[config.mk]
export PLATFORM = ihp-sg13g2
export DESIGN_NAME = cluster_icache_flush_sequencer
export DESIGN_NICKNAME = d
export VERILOG_FILES = /design/src/rtl/cluster_icache_flush_pkg.sv /design/src/rtl/cluster_icache_flush_watchdog.sv /design/src/rtl/cluster_icache_flush_sequencer.sv
export SDC_FILE = /design/constraint.sdc
export NUM_CORES = 1
export LEC_CHECK = 0
export ABC_CLOCK_PERIOD_IN_PS = 1000
export BUFFER_PORTS_ARGS = -buffer_cell sg13g2_buf_2
export CAP_MARGIN = 20
export CORE_AREA = 18 18 81 84
export DETAILED_ROUTE_END_ITERATION = 16
export DIE_AREA = 0 0 99 102
export REMOVE_ABC_BUFFERS = 1
export SLEW_MARGIN = 20
export SYNTH_ARGS = -nofsm -noshare
export SYNTH_HDL_FRONTEND = slang
export SYNTH_SLANG_ARGS = --single-unit
[constraint.sdc]
create_clock -name clk_i -period 1 [get_ports clk_i]
set_clock_uncertainty 0.15 [all_clocks]
set_input_delay 0.15 -clock clk_i [delete_from_list [all_inputs] [get_ports clk_i]]
set_output_delay 0.15 -clock clk_i [all_outputs]
set_load 0.05 [all_outputs]
[src/rtl/cluster_icache_flush_pkg.sv]
// Shared types for the icache flush sequencer: FSM state encoding and the flush command.
// Latency: n/a (types only).
// Backpressure: n/a (types only).
package cluster_icache_flush_pkg;

    // Widest supported fetch-port count; the latched L0 mask is stored at this width.
    localparam int unsigned MAX_FETCH_PORTS = 32;

    typedef enum logic [1:0] {
        IDLE     = 2'd0,
        FLUSH_L1 = 2'd1,
        FLUSH_L0 = 2'd2,
        DONE     = 2'd3
    } flush_state_e;

    typedef struct packed {
        logic [MAX_FETCH_PORTS-1:0] l0_mask;
        logic                       l1;
    } flush_cmd_t;

endpackage

[src/rtl/cluster_icache_flush_watchdog.sv]
// Watchdog for a flush in progress: counts active cycles and raises a sticky timeout flag.
// Latency: flag rises on the edge where the counter reaches TIMEOUT_CYCLES; counter saturates there.
// Backpressure: none; observes only, never stalls or alters the flush handshakes.
module cluster_icache_flush_watchdog
    import cluster_icache_flush_pkg::*;
#(
    parameter int unsigned TIMEOUT_CYCLES = 1024
) (
    input  logic clk_i,
    input  logic rst_i,
    input  logic clear_i,
    input  logic count_en_i,
    output logic timeout_o
);

    localparam int unsigned CNT_W = $clog2(TIMEOUT_CYCLES + 1);
    localparam logic [CNT_W-1:0] LIMIT = CNT_W'(TIMEOUT_CYCLES);
    localparam logic [CNT_W-1:0] ONE   = CNT_W'(1);

    logic [CNT_W-1:0] cnt_q;
    logic             flag_q;

    // Count active cycles up to LIMIT; a new command restarts the count and drops the flag.
    always_ff @(posedge clk_i) begin
        if (rst_i) begin
            cnt_q  <= '0;
            flag_q <= 1'b0;
        end else if (clear_i) begin
            cnt_q  <= '0;
            flag_q <= 1'b0;
        end else if (count_en_i && (cnt_q != LIMIT)) begin
            cnt_q <= cnt_q + ONE;
            if ((cnt_q + ONE) == LIMIT) begin
                flag_q <= 1'b1;
            end
        end
    end

    assign timeout_o = flag_q;

endmodule

[src/rtl/cluster_icache_flush_sequencer.sv]
// Sequences one icache flush command: L1 first, then all selected L0 caches in parallel.
// Latency: accept N, L1 hs N+1, L0 hs N+2, done_o N+3, ready N+4 (one cycle less without L1).
// Backpressure: req_ready_o only in IDLE; each target valid held until its ready. Watchdog: CLUSTER_ICACHE_FLUSH_TIMEOUT_EN.
module cluster_icache_flush_sequencer
    import cluster_icache_flush_pkg::*;
#(
    parameter int unsigned NR_FETCH_PORTS = 4,
    parameter int unsigned TIMEOUT_CYCLES = 1024
) (
    input  logic                      clk_i,
    input  logic                      rst_i,
    input  logic                      req_valid_i,
    output logic                      req_ready_o,
    input  logic [NR_FETCH_PORTS-1:0] req_l0_mask_i,
    input  logic                      req_l1_i,
    output logic                      l1_flush_valid_o,
    input  logic                      l1_flush_ready_i,
    output logic [NR_FETCH_PORTS-1:0] l0_flush_valid_o,
    input  logic [NR_FETCH_PORTS-1:0] l0_flush_ready_i,
    output logic                      busy_o,
    output logic [NR_FETCH_PORTS-1:0] pending_o,
    output logic                      done_o,
    output logic                      timeout_o
);

    flush_state_e state_q;
    flush_cmd_t   cmd_q;

    logic                       accept;
    logic                       l1_hs;
    logic [MAX_FETCH_PORTS-1:0] req_mask_ext;
    logic [MAX_FETCH_PORTS-1:0] l0_hs;
    logic [MAX_FETCH_PORTS-1:0] pend_next;

    assign accept       = req_valid_i & (state_q == IDLE);
    assign req_mask_ext = MAX_FETCH_PORTS'(req_l0_mask_i);
    assign l1_hs        = l1_flush_valid_o & l1_flush_ready_i;
    // Ready on a port whose valid is low never counts, since valid gates the handshake.
    assign l0_hs        = MAX_FETCH_PORTS'(l0_flush_valid_o & l0_flush_ready_i);
    assign pend_next    = cmd_q.l0_mask & ~l0_hs;

    // Flush FSM: latch the command on acceptance, then retire L1 and the pending L0 bits.
    always_ff @(posedge clk_i) begin
        if (rst_i) begin
            state_q <= IDLE;
            cmd_q   <= '0;
        end else begin
            case (state_q)
                IDLE: begin
                    if (req_valid_i) begin
                        cmd_q.l0_mask <= req_mask_ext;
                        cmd_q.l1      <= req_l1_i;
                        if (req_l1_i) begin
                            state_q <= FLUSH_L1;
                        end else if (req_mask_ext != '0) begin
                            state_q <= FLUSH_L0;
                        end else begin
                            state_q <= DONE;
                        end
                    end
                end
                FLUSH_L1: begin
                    if (l1_hs) begin
                        cmd_q.l1 <= 1'b0;
                        state_q  <= (cmd_q.l0_mask != '0) ? FLUSH_L0 : DONE;
                    end
                end
                FLUSH_L0: begin
                    cmd_q.l0_mask <= pend_next;
                    if (pend_next == '0) begin
                        state_q <= DONE;
                    end
                end
                DONE: begin
                    cmd_q   <= '0;
                    state_q <= IDLE;
                end
                default: begin
                    cmd_q   <= '0;
                    state_q <= IDLE;
                end
            endcase
        end
    end

    // Every output is a pure decode of the registered state and pending bits.
    assign req_ready_o      = (state_q == IDLE);
    assign l1_flush_valid_o = (state_q == FLUSH_L1) & cmd_q.l1;
    assign l0_flush_valid_o = (state_q == FLUSH_L0) ? cmd_q.l0_mask[NR_FETCH_PORTS-1:0] : '0;
    assign busy_o           = (state_q != IDLE);
    assign pending_o        = cmd_q.l0_mask[NR_FETCH_PORTS-1:0];
    assign done_o           = (state_q == DONE);

`ifdef CLUSTER_ICACHE_FLUSH_TIMEOUT_EN
    cluster_icache_flush_watchdog #(
        .TIMEOUT_CYCLES (TIMEOUT_CYCLES)
    ) u_watchdog (
        .clk_i      (clk_i),
        .rst_i      (rst_i),
        .clear_i    (accept),
        .count_en_i ((state_q == FLUSH_L1) || (state_q == FLUSH_L0)),
        .timeout_o  (timeout_o)
    );
`else
    // Watchdog absent: the limit parameter and acceptance strobe have no consumer.
    logic unused_timeout_cfg;
    assign unused_timeout_cfg = (TIMEOUT_CYCLES < 2) ^ accept;
    assign timeout_o          = 1'b0;
`endif

endmodule

==> metrics.csv, run 1 <==
metric,value,unit
status,"finished, violations left",
violated checks,negative setup slack,
post-synthesis area per instance,13.95,µm²
hold_ws,29.64,ps
Die H,102,µm
Overflow after GRT,0,
root buffer cell,buf_2,
most frequent cells in the layout,"buf_2 (19), buf_1 (13), buf_8 (10), nand2b_1 (7), tiehi (7)",
Via density,5.230,
number of library cell types mapped by synthesis,26,
CP Launch Type,flip-flop,
max-fanout violation count,0,
WL final,2508,µm
Achievable Freq,961.9,MHz
Well Taps,0,
initial core utilization,0.2367,
initial antenna violation count,0,
nets@finish,127,
worst endpoint required time,880,ps
compound-cell area share of the yosys netlist,0.1222,
Die ar.,10100,µm²
"CP delay by family, top",simple AND/OR/NAND/NOR gates,
# DRC,0,
CTS tree,done,
Max Cap Viol,0,
Detail Route Antenna Nets,0,
Mapped Area,948.9,µm²
CP arrival,920,ps
crit path cell chain,buf_8 -> nor2_2 -> buf_1 -> and2_1 -> nand2b_1 -> a21oi_1,
fraction of the mapped netlist area in simple logic gates,0.3901,
"Core Util, Final",0.3756,
sequential share of the synthesized area,0.3614,
final setup violation count,9,
Syn-to-layout area delta,58.70,%
drt wl/cell,22.19,µm
Clock Sink Count,7,
vias in the first global route,582,
Final Max Slew Viols,0,
mux share of post-synthesis cell area,0,
class of the worst hold path,input pin to flip-flop,
core area,4010,µm²
clk buf depth,2,
port buffer count,24,
setup TNS,-205.8,ps
max_slew headroom,0.9197,
"Slowest-stage cell, CP",dfrbpq_2,
Yosys Warn Count,1,
placed wire-length estimate,1950,µm
wl on Metal2,1485,µm
Pwr Density,914.0,nW/µm²
Max VDD drop,7553,µV
H-tree lvl count,1,
later-pin clock latency in the skew report,150,ps
share of cells above drive strength 1,0.4602,
routed vias,591,
final worst slack,-39.60,ps
LEAKAGE,164.2,nW
Synth Instances,68,
crit-path max cell delay,230,ps
global-route wire length before repair,3528,µm
Crit Path Max Fanout,6,
largest net degree at the start of global routing,9,
Row Count,17,
"Clk pin slew, worst setup/hold paths",50,ps
post-route minimum period,1040,ps
IO Pins,26,
gr usage total,0.03264,
"Buf+Inv Stages, Crit Path",2,
final cycle utilization of the critical path,1.040,
fillcell total,277,
GPL Wtd Cong,0.5003,
Metal4 WL,28,µm
Crit. End Element,flip-flop,
"most common cell after layout, fill and taps aside",buf_2,
WS Path Type,flip-flop to flip-flop,
final hold violations,0,
largest family of logic cells by synthesized area,simple AND/OR/NAND/NOR gates,
post-synthesis xor/xnor area fraction,0,
die width,99,µm
CTS Buf Count,3,
unrepaired setup endpoints after global routing,yes,
worst slew pin tran,201.2,ps
Ant. Diodes,0,
number of synthesized register bits,7,
routed wl Metal3,993,µm
DR pass1 iterations,4,
Iter 0 DRT Violations,32,
==> kinds of logic (layout without fill, tap and decap cells) <==
| group | Yosys count | after routing |
|---|---|---|
| other | 2 | 8 |
| AO/OA/AOI/OAI | 11 | 11 |
| flip-flops | 7 | 7 |
| AND/OR/NAND/NOR | 39 | 39 |
| buffers and inverters | 9 | 48 |
==> worst reg2reg max path, stage delays in order (launching register included) <==
cell      delay [ps]
dfrbpq_2         230
buf_8             90
nor2_2           110
buf_1            100
and2_1            90
nand2b_1          60
a21oi_1           80
==> worst paths after layout <==
kind	slack, ps	from	endpoint	cells past startpoint
worst max-delay path	-40	state_q[0]	cmd_q[0]	6
worst min register to register	210	cmd_q[0]	cmd_q[0]	2
worst min-delay path	30	req_l0_mask_i[2]	pending_o[2]	3
worst max register to register	-40	state_q[0]	cmd_q[0]	6
==> report_power, final <==
| part | internal (mW) | switching (mW) |
|---|---|---|
| Clock | 0.0622 | 0.0655 |
| Sequential | 0.473 | 0.0573 |
| Combinational | 0.345 | 0.374 |
==> repair_timing <==
item                       4_1_cts  5_1_grt
setup endpoints to repair        8       13
setup buffers                    3        9
resized for setup               18       18
pin swaps                        3       14
hold buffers                     0        0
==> sequential cells by signal, indices dropped and copies added, names as in the netlist <==
signal	count
pending_o	4
state_q	2
cmd_q	1
==> cell usage after synthesis <==
library cell | instances | area (µm²)
nor2_1 | 6 | 43.55
nand2_1 | 5 | 36.29
and3_2 | 1 | 12.70
a21o_1 | 1 | 12.70
a221oi_1 | 1 | 14.52
tiehi | 1 | 7.258
and2_1 | 5 | 45.36
dfrbpq_1 | 7 | 342.9
nor2_2 | 2 | 21.77
tielo | 1 | 7.258
buf_1 | 5 | 36.29
nand3_1 | 1 | 9.072
inv_4 | 1 | 10.89
nor4_1 | 4 | 43.55
a21oi_1 | 3 | 27.22
nand4_1 | 1 | 10.89
inv_1 | 1 | 5.443
and3_1 | 1 | 12.70
nand2b_1 | 8 | 72.58
inv_2 | 1 | 7.258
nor3_1 | 3 | 27.22
nand3b_1 | 1 | 12.70
a22oi_1 | 4 | 43.39
buf_16 | 1 | 45.36
nor4_2 | 1 | 21.77
o21ai_1 | 2 | 18.14
==> metrics by stage <==
stage | instances | cell area [µm²] | setup WS [ps] | total power, mW
after floorplan | 68 | 910.8 | -104.3 | 0.8579
after global placement | 97 | 1167 | 22.08 | 1.012
after detailed placement | 97 | 1167 | 17.02 | 1.018
after CTS | 104 | 1321 | -23.70 | 1.208
after global routing | 113 | 1506 | -95.36 | 1.453
final | 113 | 1506 | -39.60 | 1.376
==> area by class of cell <==
class                           count  area (µm²)  area share
Inverter                            3       29.03     0.01928
Multi-Input combinational cell     50       529.8      0.3518
Clock inverter                      1       5.443    0.003614
Tie cell                            8       58.06     0.03855
Clock buffer                        3       27.22     0.01807
Timing Repair Buffer               41       504.4      0.3349
Sequential cell                     7       352.0      0.2337
==> per-layer routing <==
layer   track usage  vias to the layer above  share of wire
Metal1            -                      318              -
Metal2      0.08604                      265           0.59
Metal3      0.04831                        8           0.40
Metal4            0                        0          0.011
Metal5            0                        -              0
Power figures use the tool's default switching activity.
==> run 2, diff against run 1 <==
--- a/config.mk
+++ b/config.mk
@@ -11,7 +11,9 @@
 export CORE_AREA = 18 18 81 84
 export DETAILED_ROUTE_END_ITERATION = 16
 export DIE_AREA = 0 0 99 102
+export HOLD_SLACK_MARGIN = 0.15
 export REMOVE_ABC_BUFFERS = 1
+export SKIP_CTS_REPAIR_TIMING = 1
 export SLEW_MARGIN = 20
 export SYNTH_ARGS = -nofsm -noshare
 export SYNTH_HDL_FRONTEND = slang
==> run 2 against run 1 <==
- largest cell class unchanged
- largest power group unchanged
- critical endpoint is now l0_flush_valid_o[3]
- cell count is 1.8% lower
- routed wire length is 0.56% higher
- count of clock-buffer cells in the layout stayed put
- fmax is 2.5% higher
- sequential share of layout area is 1.2 points higher
- combinational power is 14% lower
- the run still ends with negative setup slack unresolved
- core utilization is 1.8 points lower
- critical path type is now flip-flop to output pin
==> metrics.csv, run 2 (synthesized netlist as in run 1, its figures left out) <==
metric,value,unit,change
Overflow after GRT,0,,unchanged
Iter 0 DRT Violations,31,,-3.1%
Row Count,17,,unchanged
hold path cells,2,,-1
most frequent cells in the layout,"buf_2 (22), buf_1 (9), nand2b_1 (8), tiehi (7), buf_8 (6)",,
CP arrival,710,ps,-210 ps
CP Launch Type,flip-flop,,
GPL Wtd Cong,0.5003,,unchanged
Crit. End Element,output pin,,
port buffer count,24,,unchanged
Achievable Freq,986.3,MHz,+2.5%
reg2reg path depth,6,,unchanged
max-fanout violation count,0,,unchanged
class of the worst hold path,input pin to flip-flop,,
# DRC,0,,unchanged
WS Path Type,flip-flop to output pin,,
die width,99,µm,unchanged
later-pin clock latency in the skew report,150,ps,about the same
number of flip-flops in the largest register,4,,unchanged
"Slowest-stage cell, CP",dfrbpq_2,,
fillcell total,282,,+1.8%
Die H,102,µm,unchanged
Die ar.,10100,µm²,unchanged
GR Util Metal2,0.08557,,-0.0004701
CTS Buf Count,3,,unchanged
vias in the first global route,577,,-0.86%
Metal4 GRT Util,0,,unchanged
status,"finished, violations left",,
nets@finish,125,,-1.6%
final cycle utilization of the critical path,1.014,,-0.02567
"Clk pin slew, worst setup/hold paths",50,ps,about the same
Post-Place Cells,97,,unchanged
GR Util Metal3,0.04942,,+0.001115
share of cells above drive strength 1,0.4144,,-0.04576
Final Max Slew Viols,0,,unchanged
global-route wire length before repair,3528,µm,unchanged
dpl ws,17.02,ps,unchanged
post-route insts no fill,111,,-1.8%
Max Cap Viol,0,,unchanged
Max VDD drop,5898,µV,-22%
routed vias,597,,+1.0%
worst slew pin tran,175.1,ps,-26.17 ps
root buffer cell,buf_2,,
Hold Path Origin,rst_i,,
drt wl/cell,22.72,µm,+2.4%
Clock Sink Count,7,,unchanged
"Core Util, Final",0.3575,,-0.01810
crit path cell chain,buf_2 -> nand2_2 -> nor2_2 -> buf_8,,
placed wire-length estimate,1950,µm,unchanged
DR pass1 iterations,4,,unchanged
largest net degree at the start of global routing,9,,unchanged
final hold violations,0,,unchanged
max_slew headroom,0.9302,,+0.01044
core area,4010,µm²,unchanged
"most common cell after layout, fill and taps aside",buf_2,,
final setup violation count,5,,-4
fin area,1433,µm²,-4.8%
H-tree lvl count,1,,unchanged
violated checks,negative setup slack,,
Syn-to-layout area delta,51.05,%,
r2r startpoint,state_q[1],,
Pwr Density,888.2,nW/µm²,-2.8%
WL final,2522,µm,+0.56%
final worst slack,-13.94,ps,+25.67 ps
Detail Route Antenna Nets,0,,unchanged
crit-path max cell delay,220,ps,about the same
initial antenna violation count,0,,unchanged
dpl cell area,1167,µm²,unchanged
CP Launch Point,state_q[1],,
CTS tree,done,,
IO Pins,26,,unchanged
unrepaired setup endpoints after global routing,yes,,
worst endpoint required time,700,ps,-180 ps
initial core utilization,0.2367,,unchanged
clk buf depth,2,,unchanged
LEAKAGE,166.9,nW,+1.6%
Crit Path Max Fanout,4,,-2
gr usage total,0.03285,,+0.0002086
Ant. Diodes,0,,unchanged
global routing's busiest layer,Metal2,,
Via density,5.378,,+2.8%
post-route minimum period,1014,ps,-25.67 ps
Well Taps,0,,unchanged
-- run 2: changes by cell type in the layout (fill, tap and decap cells not counted), sizes merged --
cell	change
dlygate4sd3	+3
buf	-5
-- run 2: worst max-delay path, delay by kind of cell, from the launching register on --
kind          cells  cell delay, ps
flops             1             220
buf+inv           2             210
simple gates      2             130
-- run 2: area by class of cell --
type	instances	area, µm²	area share
Tie cell	8	58.06	0.04051
Timing Repair Buffer	39	457.2	0.3190
Sequential cell	7	352.0	0.2456
Clock buffer	3	27.22	0.01899
Clock inverter	1	5.443	0.003797
Multi-Input combinational cell	50	506.2	0.3532
Inverter	3	27.22	0.01899
-- run 2: report_power, final --
part | switching, mW | internal, mW
registers | 0.0563 | 0.473
clock network | 0.0654 | 0.0622
logic | 0.353 | 0.263
-- run 2: metrics by stage --
step	setup TNS, ps	total power, mW	hold slack, ps
6_report	-52.86	1.273	33.53
5_1_grt	-432.6	1.340	33.63
4_1_cts	-889.2	1.144	28.23
3_5_place_dp	0	1.018	184.0
3_3_place_gp	0	1.012	173.5
2_1_floorplan	-280.1	0.8579	52.72
-- run 2: path summary, 6_finish.rpt --
kind,slack (ps),endpoint
max,-10,l0_flush_valid_o[3]
min,30,cmd_q[0]
min reg2reg,210,cmd_q[0]
max reg2reg,10,cmd_q[0]
-- run 2: routing by layer --
metal | wire length (µm) | vias to the layer above
Metal1 | - | 316
Metal2 | 1492 | 270
Metal3 | 999 | 11
Metal4 | 30 | 0
Metal5 | 0 | -
